File: src/rtl/uart_tx_serializer.sv
// UART transmit serializer: takes bytes from a valid/ready stream and shifts them
// onto an idle-high serial line as start / 5-8 data / optional parity / 1-2 stop bits.
module uart_tx_serializer #(
  parameter int DIV_WIDTH = 16
) (
  input  logic                 clk_i,
  input  logic                 arst_ni,
  input  logic [DIV_WIDTH-1:0] cfg_div_i,
  input  logic [1:0]           cfg_data_bits_i,
  input  logic                 cfg_parity_en_i,
  input  logic                 cfg_parity_odd_i,
  input  logic                 cfg_stop2_i,
  input  logic [7:0]           tx_data_i,
  input  logic                 tx_valid_i,
  output logic                 tx_ready_o,
  output logic                 tx_o,
  output logic                 busy_o
);

  typedef enum logic [2:0] {
    IDLE,
    START,
    DATA,
    PARITY,
    STOP
  } state_t;

  state_t               state_q, state_d;
  logic [DIV_WIDTH-1:0] cnt_q, cnt_d;
  logic [DIV_WIDTH-1:0] div_q, div_d;
  logic [DIV_WIDTH-1:0] div_eff;
  logic [2:0]           bit_q, bit_d;
  logic                 stop_q, stop_d;
  logic [7:0]           shift_q, shift_d;
  logic                 par_q, par_d;
  logic [1:0]           nbits_q, nbits_d;
  logic                 par_en_q, par_en_d;
  logic                 par_odd_q, par_odd_d;
  logic                 stop2_q, stop2_d;
  logic                 tx_q, tx_d;

  logic                 bit_end;
  logic                 last_stop;
  logic                 last_data;
  logic                 ready;
  logic                 accept;

  assign div_eff   = (div_q == '0) ? DIV_WIDTH'(1) : div_q;
  assign bit_end   = (cnt_q == div_eff - DIV_WIDTH'(1));
  assign last_data = (bit_q == ({1'b0, nbits_q} + 3'd4));
  // Ready in the final clock of the last stop bit lets frames run back-to-back.
  assign last_stop = (state_q == STOP) && bit_end && (!stop2_q || stop_q);
  assign ready     = (state_q == IDLE) || last_stop;

  assign tx_ready_o = ready & arst_ni;
  assign accept     = tx_valid_i & tx_ready_o;
  assign busy_o     = (state_q != IDLE);
  assign tx_o       = tx_q;

  always_comb begin
    state_d   = state_q;
    cnt_d     = bit_end ? '0 : cnt_q + DIV_WIDTH'(1);
    div_d     = div_q;
    bit_d     = bit_q;
    stop_d    = stop_q;
    shift_d   = shift_q;
    par_d     = par_q;
    nbits_d   = nbits_q;
    par_en_d  = par_en_q;
    par_odd_d = par_odd_q;
    stop2_d   = stop2_q;
    tx_d      = 1'b1;

    case (state_q)
      IDLE: begin
        cnt_d = '0;
      end
      START: begin
        if (bit_end) begin
          state_d = DATA;
          bit_d   = 3'd0;
        end
      end
      DATA: begin
        if (bit_end) begin
          shift_d = {1'b0, shift_q[7:1]};
          par_d   = par_q ^ shift_q[0];
          bit_d   = bit_q + 3'd1;
          if (last_data) begin
            state_d = par_en_q ? PARITY : STOP;
            stop_d  = 1'b0;
          end
        end
      end
      PARITY: begin
        if (bit_end) begin
          state_d = STOP;
          stop_d  = 1'b0;
        end
      end
      STOP: begin
        if (bit_end) begin
          if (stop2_q && !stop_q) begin
            stop_d = 1'b1;
          end else begin
            state_d = IDLE;
          end
        end
      end
      default: begin
        state_d = IDLE;
      end
    endcase

    // A handshake only happens in IDLE or the last stop clock; both start a new frame.
    if (accept) begin
      state_d   = START;
      cnt_d     = '0;
      bit_d     = 3'd0;
      stop_d    = 1'b0;
      shift_d   = tx_data_i;
      par_d     = 1'b0;
      div_d     = cfg_div_i;
      nbits_d   = cfg_data_bits_i;
      par_en_d  = cfg_parity_en_i;
      par_odd_d = cfg_parity_odd_i;
      stop2_d   = cfg_stop2_i;
    end

    case (state_d)
      START:   tx_d = 1'b0;
      DATA:    tx_d = shift_d[0];
      PARITY:  tx_d = par_d ^ par_odd_d;
      default: tx_d = 1'b1;
    endcase
  end

  always_ff @(posedge clk_i or negedge arst_ni) begin
    if (!arst_ni) begin
      state_q   <= IDLE;
      cnt_q     <= '0;
      div_q     <= '0;
      bit_q     <= 3'd0;
      stop_q    <= 1'b0;
      shift_q   <= 8'h00;
      par_q     <= 1'b0;
      nbits_q   <= 2'd0;
      par_en_q  <= 1'b0;
      par_odd_q <= 1'b0;
      stop2_q   <= 1'b0;
      tx_q      <= 1'b1;
    end else begin
      state_q   <= state_d;
      cnt_q     <= cnt_d;
      div_q     <= div_d;
      bit_q     <= bit_d;
      stop_q    <= stop_d;
      shift_q   <= shift_d;
      par_q     <= par_d;
      nbits_q   <= nbits_d;
      par_en_q  <= par_en_d;
      par_odd_q <= par_odd_d;
      stop2_q   <= stop2_d;
      tx_q      <= tx_d;
    end
  end

endmodule

File: config.mk
export PLATFORM = ihp-sg13g2
export DESIGN_NAME = uart_tx_serializer
export DESIGN_NICKNAME = d
export VERILOG_FILES = /design/src/rtl/uart_tx_serializer.sv
export SDC_FILE = /design/constraint.sdc
export NUM_CORES = 1
export LEC_CHECK = 0
export BUFFER_PORTS_ARGS = -buffer_cell sg13g2_buf_2
export CAP_MARGIN = 20
export CORE_MARGIN = 20
export CORE_UTILIZATION = 55
export CTS_CLUSTER_SIZE = 7
export DETAILED_ROUTE_END_ITERATION = 10
export GPL_ROUTABILITY_DRIVEN = 1
export PLACE_DENSITY_LB_ADDON = 0.12
export SYNTH_ARGS = -nofsm -noshare
export SYNTH_HDL_FRONTEND = slang
export SYNTH_SLANG_ARGS = --single-unit
export TNS_END_PERCENT = 100
File: constraint.sdc
create_clock -name clk_i -period 2.3 [get_ports clk_i]
set_input_delay 0.46 -clock clk_i [delete_from_list [all_inputs] [get_ports clk_i]]
set_output_delay 0.46 -clock clk_i [all_outputs]
set_load 0.02 [all_outputs]
# == Yosys cells after proc, flatten, opt, wreduce, memory -nomap -nowiden ==
# Cells that the tools add are included.
# classes
muxes,32
eq_ne,15
bitwise,4
n_reduce_logical,17
n_addsub,4
# ops
operator,count
16-bit 2-to-1 mux,4
3-bit 2-to-1 mux,11
8-bit 2-to-1 mux,3
16-bit by 1-bit adder with 16-bit output (second input constant),1
16-bit equality test,1
16-bit logical NOT,1
16-bit by 1-bit subtractor with 16-bit output (second input constant),1
3-bit inequality test (second input constant),5
3-bit one-hot mux with 5 select lines,1
3-bit by 2-bit equality test with 1-bit output (second input constant),4
1-bit 2-to-1 mux,10
3-bit by 1-bit equality test with 1-bit output (second input constant),2
1-bit one-hot mux with 3 select lines,2
3-bit one-hot mux with 2 select lines,1
6-bit AND reduction,1
3-bit nonzero test,2
2-bit nonzero test,2
4-bit nonzero test,1
2-bit by 3-bit adder with 3-bit output (second input constant),1
3-bit by 1-bit adder with 3-bit output (second input constant),1
3-bit equality test,1
3-bit equality test (second input constant),1
1-bit logical AND,3
3-bit logical NOT,1
other kinds (7),11
# totals
out_inout_bits,3
ff_bits,54
in_bits,32

# == Depth between registers and ports, before layout ==
# Gate-level depths: netlist (run 1).
# depth
depth_word,12
ltp_mapped,12

# == Worst setup path after synthesis (run 1) ==
# No wires, ideal clock.
# synth_path
path_kind,flip-flop to output port
startpoint,register div_q[1]
endpoint,output port tx_ready_o
t_required_ns,1.840
path_buffers,0
stages_incl_launch_ff,8
arrival_ns,1.643
path_slack_ns,0.197
cell_sequence,dfrbpq_1 > nor4_2 > nand4_1 > a221oi_1 > inv_1 > a221oi_1 > nand4_1 > a21oi_1
# synth_via
elab_chain_cells,8
# synth_rtl
element,line_no,text
from (decl),30,"logic [DIV_WIDTH-1:0] div_q, div_d;"
from (signal assigned),155,div_q <= div_d;
16-bit logical NOT,48,assign div_eff = (div_q == '0) ? DIV_WIDTH'(1) : div_q;
16-bit 2-to-1 mux *,48,
16-bit by 1-bit subtractor with 16-bit output *,49,assign bit_end = (cnt_q == div_eff - DIV_WIDTH'(1));
16-bit equality test *,49,
1-bit logical AND * (2 in a row),52,assign last_stop = (state_q == STOP) && bit_end && (!stop2_q || stop_q);
1-bit logical OR *,53,assign ready = (state_q == IDLE) || last_stop;
1-bit bitwise AND *,55,assign tx_ready_o = ready & arst_ni;
to (decl),15,"output logic tx_ready_o,"
# Every way passes the cells marked *; elsewhere a longest branch is shown, timed or not.

# == Worst setup path in the final report (run 1) ==
# Same ends and word-level chain as after synthesis.

==> flow_metrics.py, run 1 <==
metrics = {
    "placed_design": {
        "io_buffers": 34,
        "gp_congestion": 0.508,
        "post-place-ws_ns": 0.0573,
        "dp_hpwl_mm": 7.33,
    },
    "worst_setup_path": {
        "r2r-start": "div_q[1]$_DFFE_PN0P_",
        "reg2reg_slack_ns": 0.13,
        "worst_setup_path_end_kind": "output pin",
        "crit_family": "simple AND/OR/NAND/NOR gates",
        "r2r_cells": 12,
        "startpoint_type": "register",
        "cp.required_ns": 1.84,
        "crit_type": "register to output pin",
        "crit_buf_inv": 2,
        "timing.rr.end": "div_q[0]$_DFFE_PN0P_",
        "slowest_stage": "dfrbpq_1",
        "cp_max_fo": 5,
        "arrival_ns": 1.78,
        "crit_chain": "nor4_2 -> buf_1 -> nand3_1 -> nand4_1 -> xnor2_1 -> nor4_2 -> nand4_1 -> a21oi_1 -> buf_2",
        "max_stage_delay_ns": 0.26,
    },
    "drt": {
        "drc": 0,
        "wl_metal2_mm": 4.79,
        "wl_metal3_mm": 4.64,
        "vias": 2529,
        "drt-total-wl_mm": 9.64,
        "routedWlPerCell_um": 23.5,
        "dr.pass1.iters": 4,
        "dr_wl_metal4_um": 204,
        "viasPerCell": 6.17,
        "drt_iter0_drc": 207,
        "ant_nets": 0,
    },
    "synthesis": {
        "synth_warnings": 1,
        "synth_xor_area_share_pct": 9.13,
        "yosysUniqueCellTypes": 31,
        "yosys.area.top_type_share_pct": 47.5,
        "ys_ff_latch": 54,
        "synth_nets": 360,
        "synthMuxAreaShare_pct": 5.87,
        "synth_area_leader_cell": "dfrbpq_1",
        "synth-simple-area-share_pct": 22.1,
        "yosys-top-cells-area": "dfrbpq_1, mux2_1, xnor2_1",
        "ys_seq_area_share_pct": 47.5,
        "syn-instance-count": 328,
        "synth_comb_area_leader": "simple AND/OR/NAND/NOR gates",
        "avgSynthCellArea_um2": 17.0,
        "synth_compound_area_share_pct": 10.1,
        "syn_area_um2": 5560,
    },
    "hold_path": {
        "hp-class": "register to register",
        "worstHoldStart": "shift_q[5]$_DFFE_PN0P_",
        "whs_path_depth": 2,
        "min_to": "shift_q[5]$_DFFE_PN0P_",
    },
    "clock_tree": {
        "cts_tree": "built",
        "tritoncts.num_buffers": 9,
        "h-tree-depth": 3,
        "cts_num_sinks": 54,
        "clk_latency_ns": 0.24,
        "root_buffer": "buf_4",
        "clockBufferDepth": 2,
        "clk_pin_slew_ns": 0.05,
    },
    "pwr": {
        "power_leakage_nw": 232,
        "powerDensity_nw_per_um2": 485,
        "ir_worst_vdd_uv": 4300,
    },
    "global_routing": {
        "grt_pass1_wl_mm": 15.1,
        "overflow": 0,
        "grt_pass1_vias": 2584,
        "grt_usage_pct": 6.81,
        "grt_max_degree": 9,
        "antenna_found_initial": 0,
    },
    "final_layout": {
        "drive_above_1_share_pct": 15.9,
        "syn_to_final_growth_pct": 12.2,
        "utilization_pct": 65.8,
        "antenna_cells": 0,
        "layout.nets": 442,
    },
    "timing": {
        "worstMarginPinSlew_ns": 0.242,
        "finalWorstSetupSlack_ns": 0.0590,
        "hold_viol_final": 0,
        "hold_slack_ns": 0.305,
        "fanout_violations": 0,
        "rsz0062_at_grt": "yes",
        "min_period_over_period_pct": 97.4,
        "setup_viol": 0,
        "skew_ns": 0.00364,
        "drv_slew": 0,
        "fin_crit_ns": 2.24,
        "relSlewSlack_pct": 90.3,
        "fmax_mhz": 446,
    },
    "die": {
        "fp-row-count": 25,
        "dieArea_um2": 19800,
        "die_w_um": 141,
        "core-area_um2": 9480,
        "start_util_pct": 58.7,
        "dieHeight_um": 141,
        "num_io_pins": 35,
        "nWellTaps": 0,
    },
    "flow_run": {
        "max-cap-violations": 0,
    },
    "run_status": {
        "outcome": "finished, final reports clean",
    },
}
-- cells in the mapped netlist --
master	instances
dfrbpq_1	54
nor2_1	34
o21ai_1	27
inv_1	26
nand2_1	23
xnor2_1	21
mux2_1	18
nand3_1	18
xor2_1	14
a22oi_1	11
a21oi_1	10
nand4_1	9
nor3_1	9
and2_1	5
and3_1	5
buf_8	5
nor2b_1	5
nor4_2	5
or2_1	5
a21o_1	4
a221oi_1	4
and4_1	4
nand2b_1	2
nand3b_1	2
or3_1	2
buf_1	1
buf_2	1
buf_4	1
nor2_2	1
nor3_2	1
nor4_1	1
-- layout make-up --
class,instances,area (um^2)
clock buffer,9,131
sequential,54,2660
inverter,26,142
timing repair buffer,79,662
fill,487,3240
clock inverter,2,10.9
multi-input combinational,240,2640
-- sequential cells by signal (all words and copies together) (netlist names) --
name and count:
cnt_q 16, div_q 16, shift_q 8, bit_q 3, state_q 3, nbits_q 2
par_en_q 1, par_odd_q 1, par_q 1, stop2_q 1, stop_q 1, tx_o 1
-- worst max-delay path by stage --
stage,cells past startpoint,endpoint,startpoint
6_report,9,tx_ready_o,div_q[1]$_DFFE_PN0P_
5_1_grt,9,tx_ready_o,div_q[13]$_DFFE_PN0P_
4_1_cts,9,tx_ready_o,div_q[7]$_DFFE_PN0P_
3_5_place_dp,13,shift_q[2]$_DFFE_PN0P_,div_q[1]$_DFFE_PN0P_
3_3_place_gp,13,shift_q[2]$_DFFE_PN0P_,div_q[1]$_DFFE_PN0P_
2_1_floorplan,7,tx_ready_o,div_q[1]$_DFFE_PN0P_
-- cell families (layout without fill, tap and decap cells) --
group / Yosys count / after routing
DFF: 54 / 54
muxes: 18 / 18
xor gates and xnor gates: 35 / 35
AOI/OAI and AO/OA: 56 / 56
buffers and inverters: 34 / 116
and+or+nand+nor: 131 / 131
-- report_power, final --
group          switching [mW]  internal, mW
clock network           0.200         0.147
logic                   0.385         0.411
registers               0.199          1.69
-- per-stage QoR --
step / std cells / power, mW / setup TNS (ns) / area, um^2
3_5_place_dp: 380 / 2.60 / 0 / 5910
2_1_floorplan: 328 / 2.40 / 0 / 5560
4_1_cts: 397 / 2.97 / 0 / 6130
3_3_place_gp: 380 / 2.59 / 0 / 5910
5_1_grt: 410 / 3.18 / -0.794 / 6240
6_report: 410 / 3.03 / 0 / 6240
-- repair_timing --
action / in CTS / in global routing
pin swaps: 6 / 12
setup endpoints to repair: 1 / 36
resized for setup: 2 / 11
setup buffers: 6 / 13
endpoints found under the hold margin: 0 / 0
hold buffers: 0 / 0
-- layer usage --
layer	track usage (%)	share of wire [%]
Metal5	0	0
Metal3	12.0	48
Metal4	0.0477	2.1
Metal2	15.5	50
-- tightest hold or removal path, cell delays in order, from the launching register on --
cell	delay [ns]
dfrbpq_1	0.19
inv_1	0.03
o21ai_1	0.05
-- cells in the final DEF, fill, tap and decap left out, types with 6 or more instances in the layout --
cell,count
buf_2,40
buf_4,9
a22oi_1,11
nor3_1,8
xnor2_1,21
buf_1,38
dfrbpq_1,48
inv_1,28
nand3_1,18
a21oi_1,10
nand2_1,22
mux2_1,18
o21ai_1,27
nand4_1,9
dfrbpq_2,6
nor2_1,34
xor2_1,14
(Power assumes the default switching activity.)
==> run 2: changes to the inputs <==
--- a/config.mk
+++ b/config.mk
@@ -7,8 +7,10 @@
 export LEC_CHECK = 0
 export BUFFER_PORTS_ARGS = -buffer_cell sg13g2_buf_2
 export CAP_MARGIN = 20
+export CORE_ASPECT_RATIO = 1.1
 export CORE_MARGIN = 20
 export CORE_UTILIZATION = 55
+export CTS_BUF_LIST = sg13g2_buf_4 sg13g2_buf_8
 export CTS_CLUSTER_SIZE = 7
 export DETAILED_ROUTE_END_ITERATION = 10
 export GPL_ROUTABILITY_DRIVEN = 1
==> flow_metrics.py, run 2 (synthesis results as in run 1) <==
metrics = {
    "final_layout": {
        "top_regs": "cnt_q: 16 flops, div_q: 16 flops, shift_q: 8 flops",
        "layout_commonest_cell": "dfrbpq_1",
        "final_cell_mix": "dfrbpq_1, buf_2, nor2_1",
        "syn_to_final_growth_pct": 12.0,
        "antenna_cells": 0,
        "postLayoutCellArea_um2": 6230,
        "layout.nets": 437,
        "fin_cells": 405,
        "drive_above_1_share_pct": 17.8,
    },
    "clock_tree": {
        "clk_pin_slew_ns": 0.05,
        "clk_latency_ns": 0.24,
        "ctsHoldBuffers": 0,
        "root_buffer": "buf_4",
        "clockBufferDepth": 2,
        "cts_tree": "built",
        "h-tree-depth": 3,
        "cts_num_sinks": 54,
        "tritoncts.num_buffers": 9,
    },
    "pwr": {
        "power_leakage_nw": 252,
        "ir_worst_vdd_uv": 4390,
        "powerDensity_nw_per_um2": 482,
    },
    "die": {
        "core-area_um2": 9750,
        "dieHeight_um": 145,
        "die_w_um": 136,
        "dieArea_um2": 19800,
        "num_io_pins": 35,
        "fp-row-count": 27,
        "start_util_pct": 57.1,
        "nWellTaps": 0,
    },
    "drt": {
        "drt_iter0_drc": 121,
        "ant_nets": 0,
        "viasPerCell": 6.05,
        "routedWlPerCell_um": 23.5,
        "dr.pass1.iters": 4,
        "vias": 2449,
        "drc": 0,
        "drt-total-wl_mm": 9.51,
    },
    "timing": {
        "rsz0062_at_grt": "yes",
        "fmax_mhz": 439,
        "setup_viol": 0,
        "finalWorstSetupSlack_ns": 0.0240,
        "relSlewSlack_pct": 90.2,
        "drv_slew": 0,
        "fin_crit_ns": 2.28,
        "hold_viol_final": 0,
        "hold_slack_ns": 0.302,
        "min_period_over_period_pct": 99.0,
        "fanout_violations": 0,
        "worstMarginPinSlew_ns": 0.245,
        "skew_ns": 0.00739,
    },
    "worst_setup_path": {
        "r2r-start": "div_q[7]$_DFFE_PN0P_",
        "startpoint_type": "register",
        "cpMostUsedCell": "buf_2",
        "worst_setup_path_end_kind": "output pin",
        "crit_family": "simple AND/OR/NAND/NOR gates",
        "max_stage_delay_ns": 0.22,
        "arrival_ns": 1.82,
        "timing.rr.end": "tx_o$_DFF_PN1_",
        "reg2reg_slack_ns": 0.12,
        "crit_chain": "nor4_2 -> buf_2 -> a21oi_1 -> mux2_1 -> xor2_1 -> nor4_2 -> nand4_1 -> buf_2 -> a21oi_2 -> buf_2",
        "cp.required_ns": 1.84,
        "cp_max_fo": 5,
        "slowest_stage": "dfrbpq_2",
        "r2r_cells": 13,
        "crit_type": "register to output pin",
        "crit_buf_inv": 3,
    },
    "global_routing": {
        "grt_pass1_vias": 2442,
        "overflow": 0,
        "grt_usage_pct": 6.89,
        "grt_pass1_wl_mm": 15.1,
        "grt_max_degree": 9,
        "antenna_found_initial": 0,
    },
    "placed_design": {
        "dp.cells": 381,
        "dpl-instance-area_um2": 5940,
        "dp_hpwl_mm": 7.43,
        "io_buffers": 34,
        "gp_congestion": 0.484,
        "post-place-ws_ns": 0.105,
    },
    "hold_path": {
        "hp-class": "register to register",
        "worstHoldStart": "shift_q[5]$_DFFE_PN0P_",
        "whs_path_depth": 2,
        "min_to": "shift_q[5]$_DFFE_PN0P_",
    },
    "flow_run": {
        "max-cap-violations": 0,
    },
    "run_status": {
        "outcome": "finished, final reports clean",
    },
}
## run 2: worst register-to-register path, stage by stage (launching register included)
cell and delay [ns]:
dfrbpq_2 0.20, nor4_2 0.24, buf_1 0.15, nand3_1 0.13, nor3_1 0.12, a22oi_1 0.09
nor4_2 0.20, buf_1 0.11, buf_1 0.12, and4_1 0.17, or2_1 0.12, buf_1 0.21
a221oi_1 0.11, a22oi_1 0.10
## run 2: how the worst max path moves through the flow
| stage | end | slack (ns) | from | cells past startpoint |
|---|---|---|---|---|
| 6_report | tx_ready_o | 0.02 | div_q[13]$_DFFE_PN0P_ | 10 |
| 5_1_grt | tx_ready_o | -0.12 | div_q[4]$_DFFE_PN0P_ | 10 |
| 2_1_floorplan | tx_ready_o | 0.20 | div_q[1]$_DFFE_PN0P_ | 7 |
| 3_3_place_gp | tx_ready_o | 0.13 | div_q[8]$_DFFE_PN0P_ | 8 |
| 3_5_place_dp | tx_ready_o | 0.10 | div_q[8]$_DFFE_PN0P_ | 8 |
| 4_1_cts | tx_ready_o | 0.003 | div_q[11]$_DFFE_PN0P_ | 9 |
## run 2: area by class of cell
| cell class | count | area, um^2 |
|---|---|---|
| clock buffer | 9 | 131 |
| clock inverter | 2 | 10.9 |
| fill | 485 | 3520 |
| inverter | 26 | 142 |
| multi-input combinational | 240 | 2650 |
| sequential | 54 | 2660 |
| timing repair buffer | 74 | 633 |
## run 2: repair_timing
action                                  in CTS  in global routing
resized for setup                            2                 17
setup buffers                                4                  9
pin swaps                                    4                 15
endpoints found under the setup margin       1                 10
## run 2: through the flow
step | setup TNS (ns) | total power [mW] | utilization (%)
floorplan | 0 | 2.40 | -
global placement | 0 | 2.60 | 60.9
detailed placement | 0 | 2.61 | 60.9
CTS | 0 | 2.96 | 62.8
global route | -0.118 | 3.15 | 63.9
finish | 0 | 3.00 | 63.9
## run 2: per-layer routing
metal / wire length (um) / vias up / GRT usage, %
Metal1: - / 1334 / -
Metal2: 5620 / 1066 / 18.7
Metal4: 244 / 2 / 0
Metal5: 12 / - / 0
Metal3: 3630 / 47 / 9.80
## run 2: power breakdown
group	total [mW]	switching (mW)	internal, mW
logic	0.772	0.375	0.397
registers	1.89	0.201	1.69
clock network	0.337	0.190	0.147
total	3.00	0.766	2.24
==> run 3: changes to the inputs <==
--- a/config.mk
+++ b/config.mk
@@ -5,7 +5,7 @@
 export SDC_FILE = /design/constraint.sdc
 export NUM_CORES = 1
 export LEC_CHECK = 0
-export BUFFER_PORTS_ARGS = -buffer_cell sg13g2_buf_2
+export ABC_AREA = 1
 export CAP_MARGIN = 20
 export CORE_ASPECT_RATIO = 1.1
 export CORE_MARGIN = 20
@@ -13,6 +13,7 @@
 export CTS_BUF_LIST = sg13g2_buf_4 sg13g2_buf_8
 export CTS_CLUSTER_SIZE = 7
 export DETAILED_ROUTE_END_ITERATION = 10
+export DONT_BUFFER_PORTS = 1
 export GPL_ROUTABILITY_DRIVEN = 1
 export PLACE_DENSITY_LB_ADDON = 0.12
 export SYNTH_ARGS = -nofsm -noshare
==> flow_metrics.py, run 3 <==
metrics = {
    "worst_setup_path": {
        "crit_family": "simple AND/OR/NAND/NOR gates",
        "slowest_stage": "dfrbpq_1",
        "cp.required_ns": 2.41,
        "reg2reg_slack_ns": -0.22,
        "arrival_ns": 2.63,
        "startpoint_type": "register",
        "cp_max_fo": 6,
        "crit_type": "register to register",
        "crit_buf_inv": 5,
        "max_stage_delay_ns": 0.20,
        "cpMostUsedCell": "nand2_2",
        "worst_setup_path_end_kind": "register",
        "crit_chain": "nor2_2 -> nand2_2 -> nor2_2 -> nand2_2 -> nand4_1 -> nor3_2 -> buf_2 -> nand4_1 -> nand2_2 -> xnor2_1 -> nand3_1 -> nor2_2 -> nand4_1 -> buf_1 -> nand2_2 -> buf_1 -> nand3_1 -> buf_8 -> buf_8 -> nand2_2 -> nand3_1 -> nand2b_1 -> nor2b_1",
    },
    "timing": {
        "fanout_violations": 0,
        "fin_setup_tns_ns": -4.38,
        "relSlewSlack_pct": 87.6,
        "setup_viol": 36,
        "min_period_over_period_pct": 110,
        "drv_slew": 0,
        "hold_viol_final": 0,
        "finalWorstSetupSlack_ns": -0.223,
        "fmax_mhz": 396,
        "worstMarginPinSlew_ns": 0.310,
        "skew_ns": 0.00498,
        "rsz0062_at_grt": "yes",
        "fin_crit_ns": 2.52,
    },
    "die": {
        "num_io_pins": 35,
        "dieArea_um2": 19500,
        "fp-row-count": 26,
        "dieHeight_um": 144,
        "start_util_pct": 58.6,
        "nWellTaps": 0,
        "core-area_um2": 9290,
        "die_w_um": 135,
    },
    "global_routing": {
        "grt_pass1_wl_mm": 16.4,
        "overflow": 0,
        "antenna_found_initial": 0,
        "grt_max_degree": 56,
        "grt_usage_pct": 7.33,
        "grt_pass1_vias": 2766,
    },
    "clock_tree": {
        "cts_tree": "built",
        "clk_pin_slew_ns": 0.05,
        "h-tree-depth": 3,
        "clockBufferDepth": 2,
        "clk_latency_ns": 0.23,
        "cts_num_sinks": 54,
        "tritoncts.num_buffers": 9,
        "ctsHoldBuffers": 0,
        "root_buffer": "buf_4",
    },
    "final_layout": {
        "top_regs": "cnt_q: 16 flops, div_q: 16 flops, shift_q: 8 flops",
        "antenna_cells": 0,
        "final_cell_mix": "buf_1, nand2_1, inv_1",
        "layout.nets": 519,
        "drive_above_1_share_pct": 20.9,
        "utilization_pct": 72.7,
        "postLayoutCellArea_um2": 6760,
        "n_fill_cell": 437,
        "layout_commonest_cell": "buf_1",
        "syn_to_final_growth_pct": 24.2,
    },
    "synthesis": {
        "synth_compound_area_share_pct": 6.63,
        "synthMuxAreaShare_pct": 3.00,
        "yosys-top-cells-count": "nand2_1, nor2_1, dfrbpq_1",
        "synth_comb_area_leader": "simple AND/OR/NAND/NOR gates",
        "yosys.area.top_type_share_pct": 48.6,
        "synth_xor_area_share_pct": 3.47,
        "synth_most_common_cell": "nand2_1",
        "synth_warnings": 1,
        "synth-simple-area-share_pct": 31.6,
        "ys_seq_area_share_pct": 48.6,
        "synth_nets": 416,
        "ys_ff_latch": 54,
        "ys.flop_type": "dfrbpq_1",
        "avgSynthCellArea_um2": 14.2,
        "syn_area_um2": 5440,
        "syn-instance-count": 384,
        "yosys-top-cells-area": "dfrbpq_1, nand2_1, nor2_1",
        "yosysUniqueCellTypes": 27,
        "synth_area_leader_cell": "dfrbpq_1",
    },
    "drt": {
        "routedWlPerCell_um": 21.8,
        "dr_wl_metal4_um": 711,
        "wl_metal3_mm": 4.31,
        "dr.pass1.iters": 4,
        "vias": 2875,
        "drt_iter0_drc": 144,
        "ant_nets": 0,
        "wl_metal2_mm": 5.57,
        "drc": 0,
        "drt-total-wl_mm": 10.6,
        "viasPerCell": 5.90,
    },
    "placed_design": {
        "dp_hpwl_mm": 7.33,
        "gp_congestion": 0.497,
        "io_buffers": 0,
        "dpl-instance-area_um2": 5810,
    },
    "run_status": {
        "outcome": "finished with violations",
        "violations": "negative setup slack",
    },
    "pwr": {
        "power_leakage_nw": 198,
        "powerDensity_nw_per_um2": 230,
        "ir_worst_vdd_uv": 3130,
    },
    "flow_run": {
        "max-cap-violations": 0,
    },
    "hold_path": {
        "hp-class": "register to register",
    },
}
==> run 3: cell types whose count changed in the layout (fill, tap and decap cells not counted), sizes merged, moves of 10 or more <==
cell,previous run,this run
buf,83,107
inv,28,57
nand2,23,78
nand3,18,30
nor2,35,61
o21ai,27,13
xnor2,21,9
xor2,14,4
==> run 3: worst paths after layout <==
path / cells past startpoint / startpoint / endpoint
max: 23 / div_q[2]$_DFFE_PN0P_ / tx_o$_DFF_PN1_
min: 2 / shift_q[7]$_DFFE_PN0P_ / shift_q[7]$_DFFE_PN0P_
max reg2reg: 23 / div_q[2]$_DFFE_PN0P_ / tx_o$_DFF_PN1_
min reg2reg: 2 / shift_q[7]$_DFFE_PN0P_ / shift_q[7]$_DFFE_PN0P_
max in group asynchronous: 0 / arst_ni / cnt_q[7]$_DFF_PN0_
min in group asynchronous: 0 / arst_ni / par_q$_DFF_PN0_
==> run 3: kinds of logic (layout without fill, tap and decap cells) <==
| group | count (synthesis) | after routing |
|---|---|---|
| buffers and inverters | 61 | 164 |
| flip-flops | 54 | 54 |
| XOR/XNOR | 13 | 13 |
| AND/OR/NAND/NOR | 209 | 209 |
| multiplexers | 9 | 9 |
| AO/OA/AOI/OAI | 38 | 38 |
==> run 3: worst min-delay path, cell delays in order (launching register included) <==
cell and delay (ns):
dfrbpq_1 0.19, nand2_1 0.04, o21ai_1 0.04
==> run 3: through the flow <==
step	worst slack [ns]	hold slack, ns	total power, mW	cells
after floorplan	0.150	0.269	1.22	384
after global placement	-0.0651	0.290	1.22	433
after detailed placement	-0.0919	0.291	1.22	433
after CTS	-0.126	0.304	1.56	480
after global routing	-0.403	0.299	1.59	487
final	-0.223	0.303	1.55	487
==> run 3: per-layer routing <==
metal	vias up	part of all wire, %	global-route usage, %
Metal2	1258	52	19.5
Metal5	-	0.36	0
Metal4	3	6.7	0
Metal3	131	41	10.7
Metal1	1483	-	-
==> run 3: cell type report <==
cell class / instances / area [um^2] / share of cell area [%]
Inverter: 55 / 319 / 4.72
Multi-Input combinational cell: 269 / 2580 / 38.1
Clock inverter: 2 / 10.9 / 0.161
Timing Repair Buffer: 98 / 1060 / 15.7
Clock buffer: 9 / 131 / 1.93
Sequential cell: 54 / 2660 / 39.4
==> run 3: what timing repair did <==
action,CTS,global route
endpoints found under the setup margin,28,55
resized for setup,35,59
setup buffers,47,12
pin swaps,23,29
==> run 3: power by group <==
| group | internal (mW) | total, mW | switching (mW) |
|---|---|---|---|
| logic | 0.000140 | 0.000434 | 0.000236 |
| clock network | 0.147 | 0.347 | 0.199 |
| registers | 1.21 | 1.21 | 0 |
| total | 1.35 | 1.55 | 0.200 |
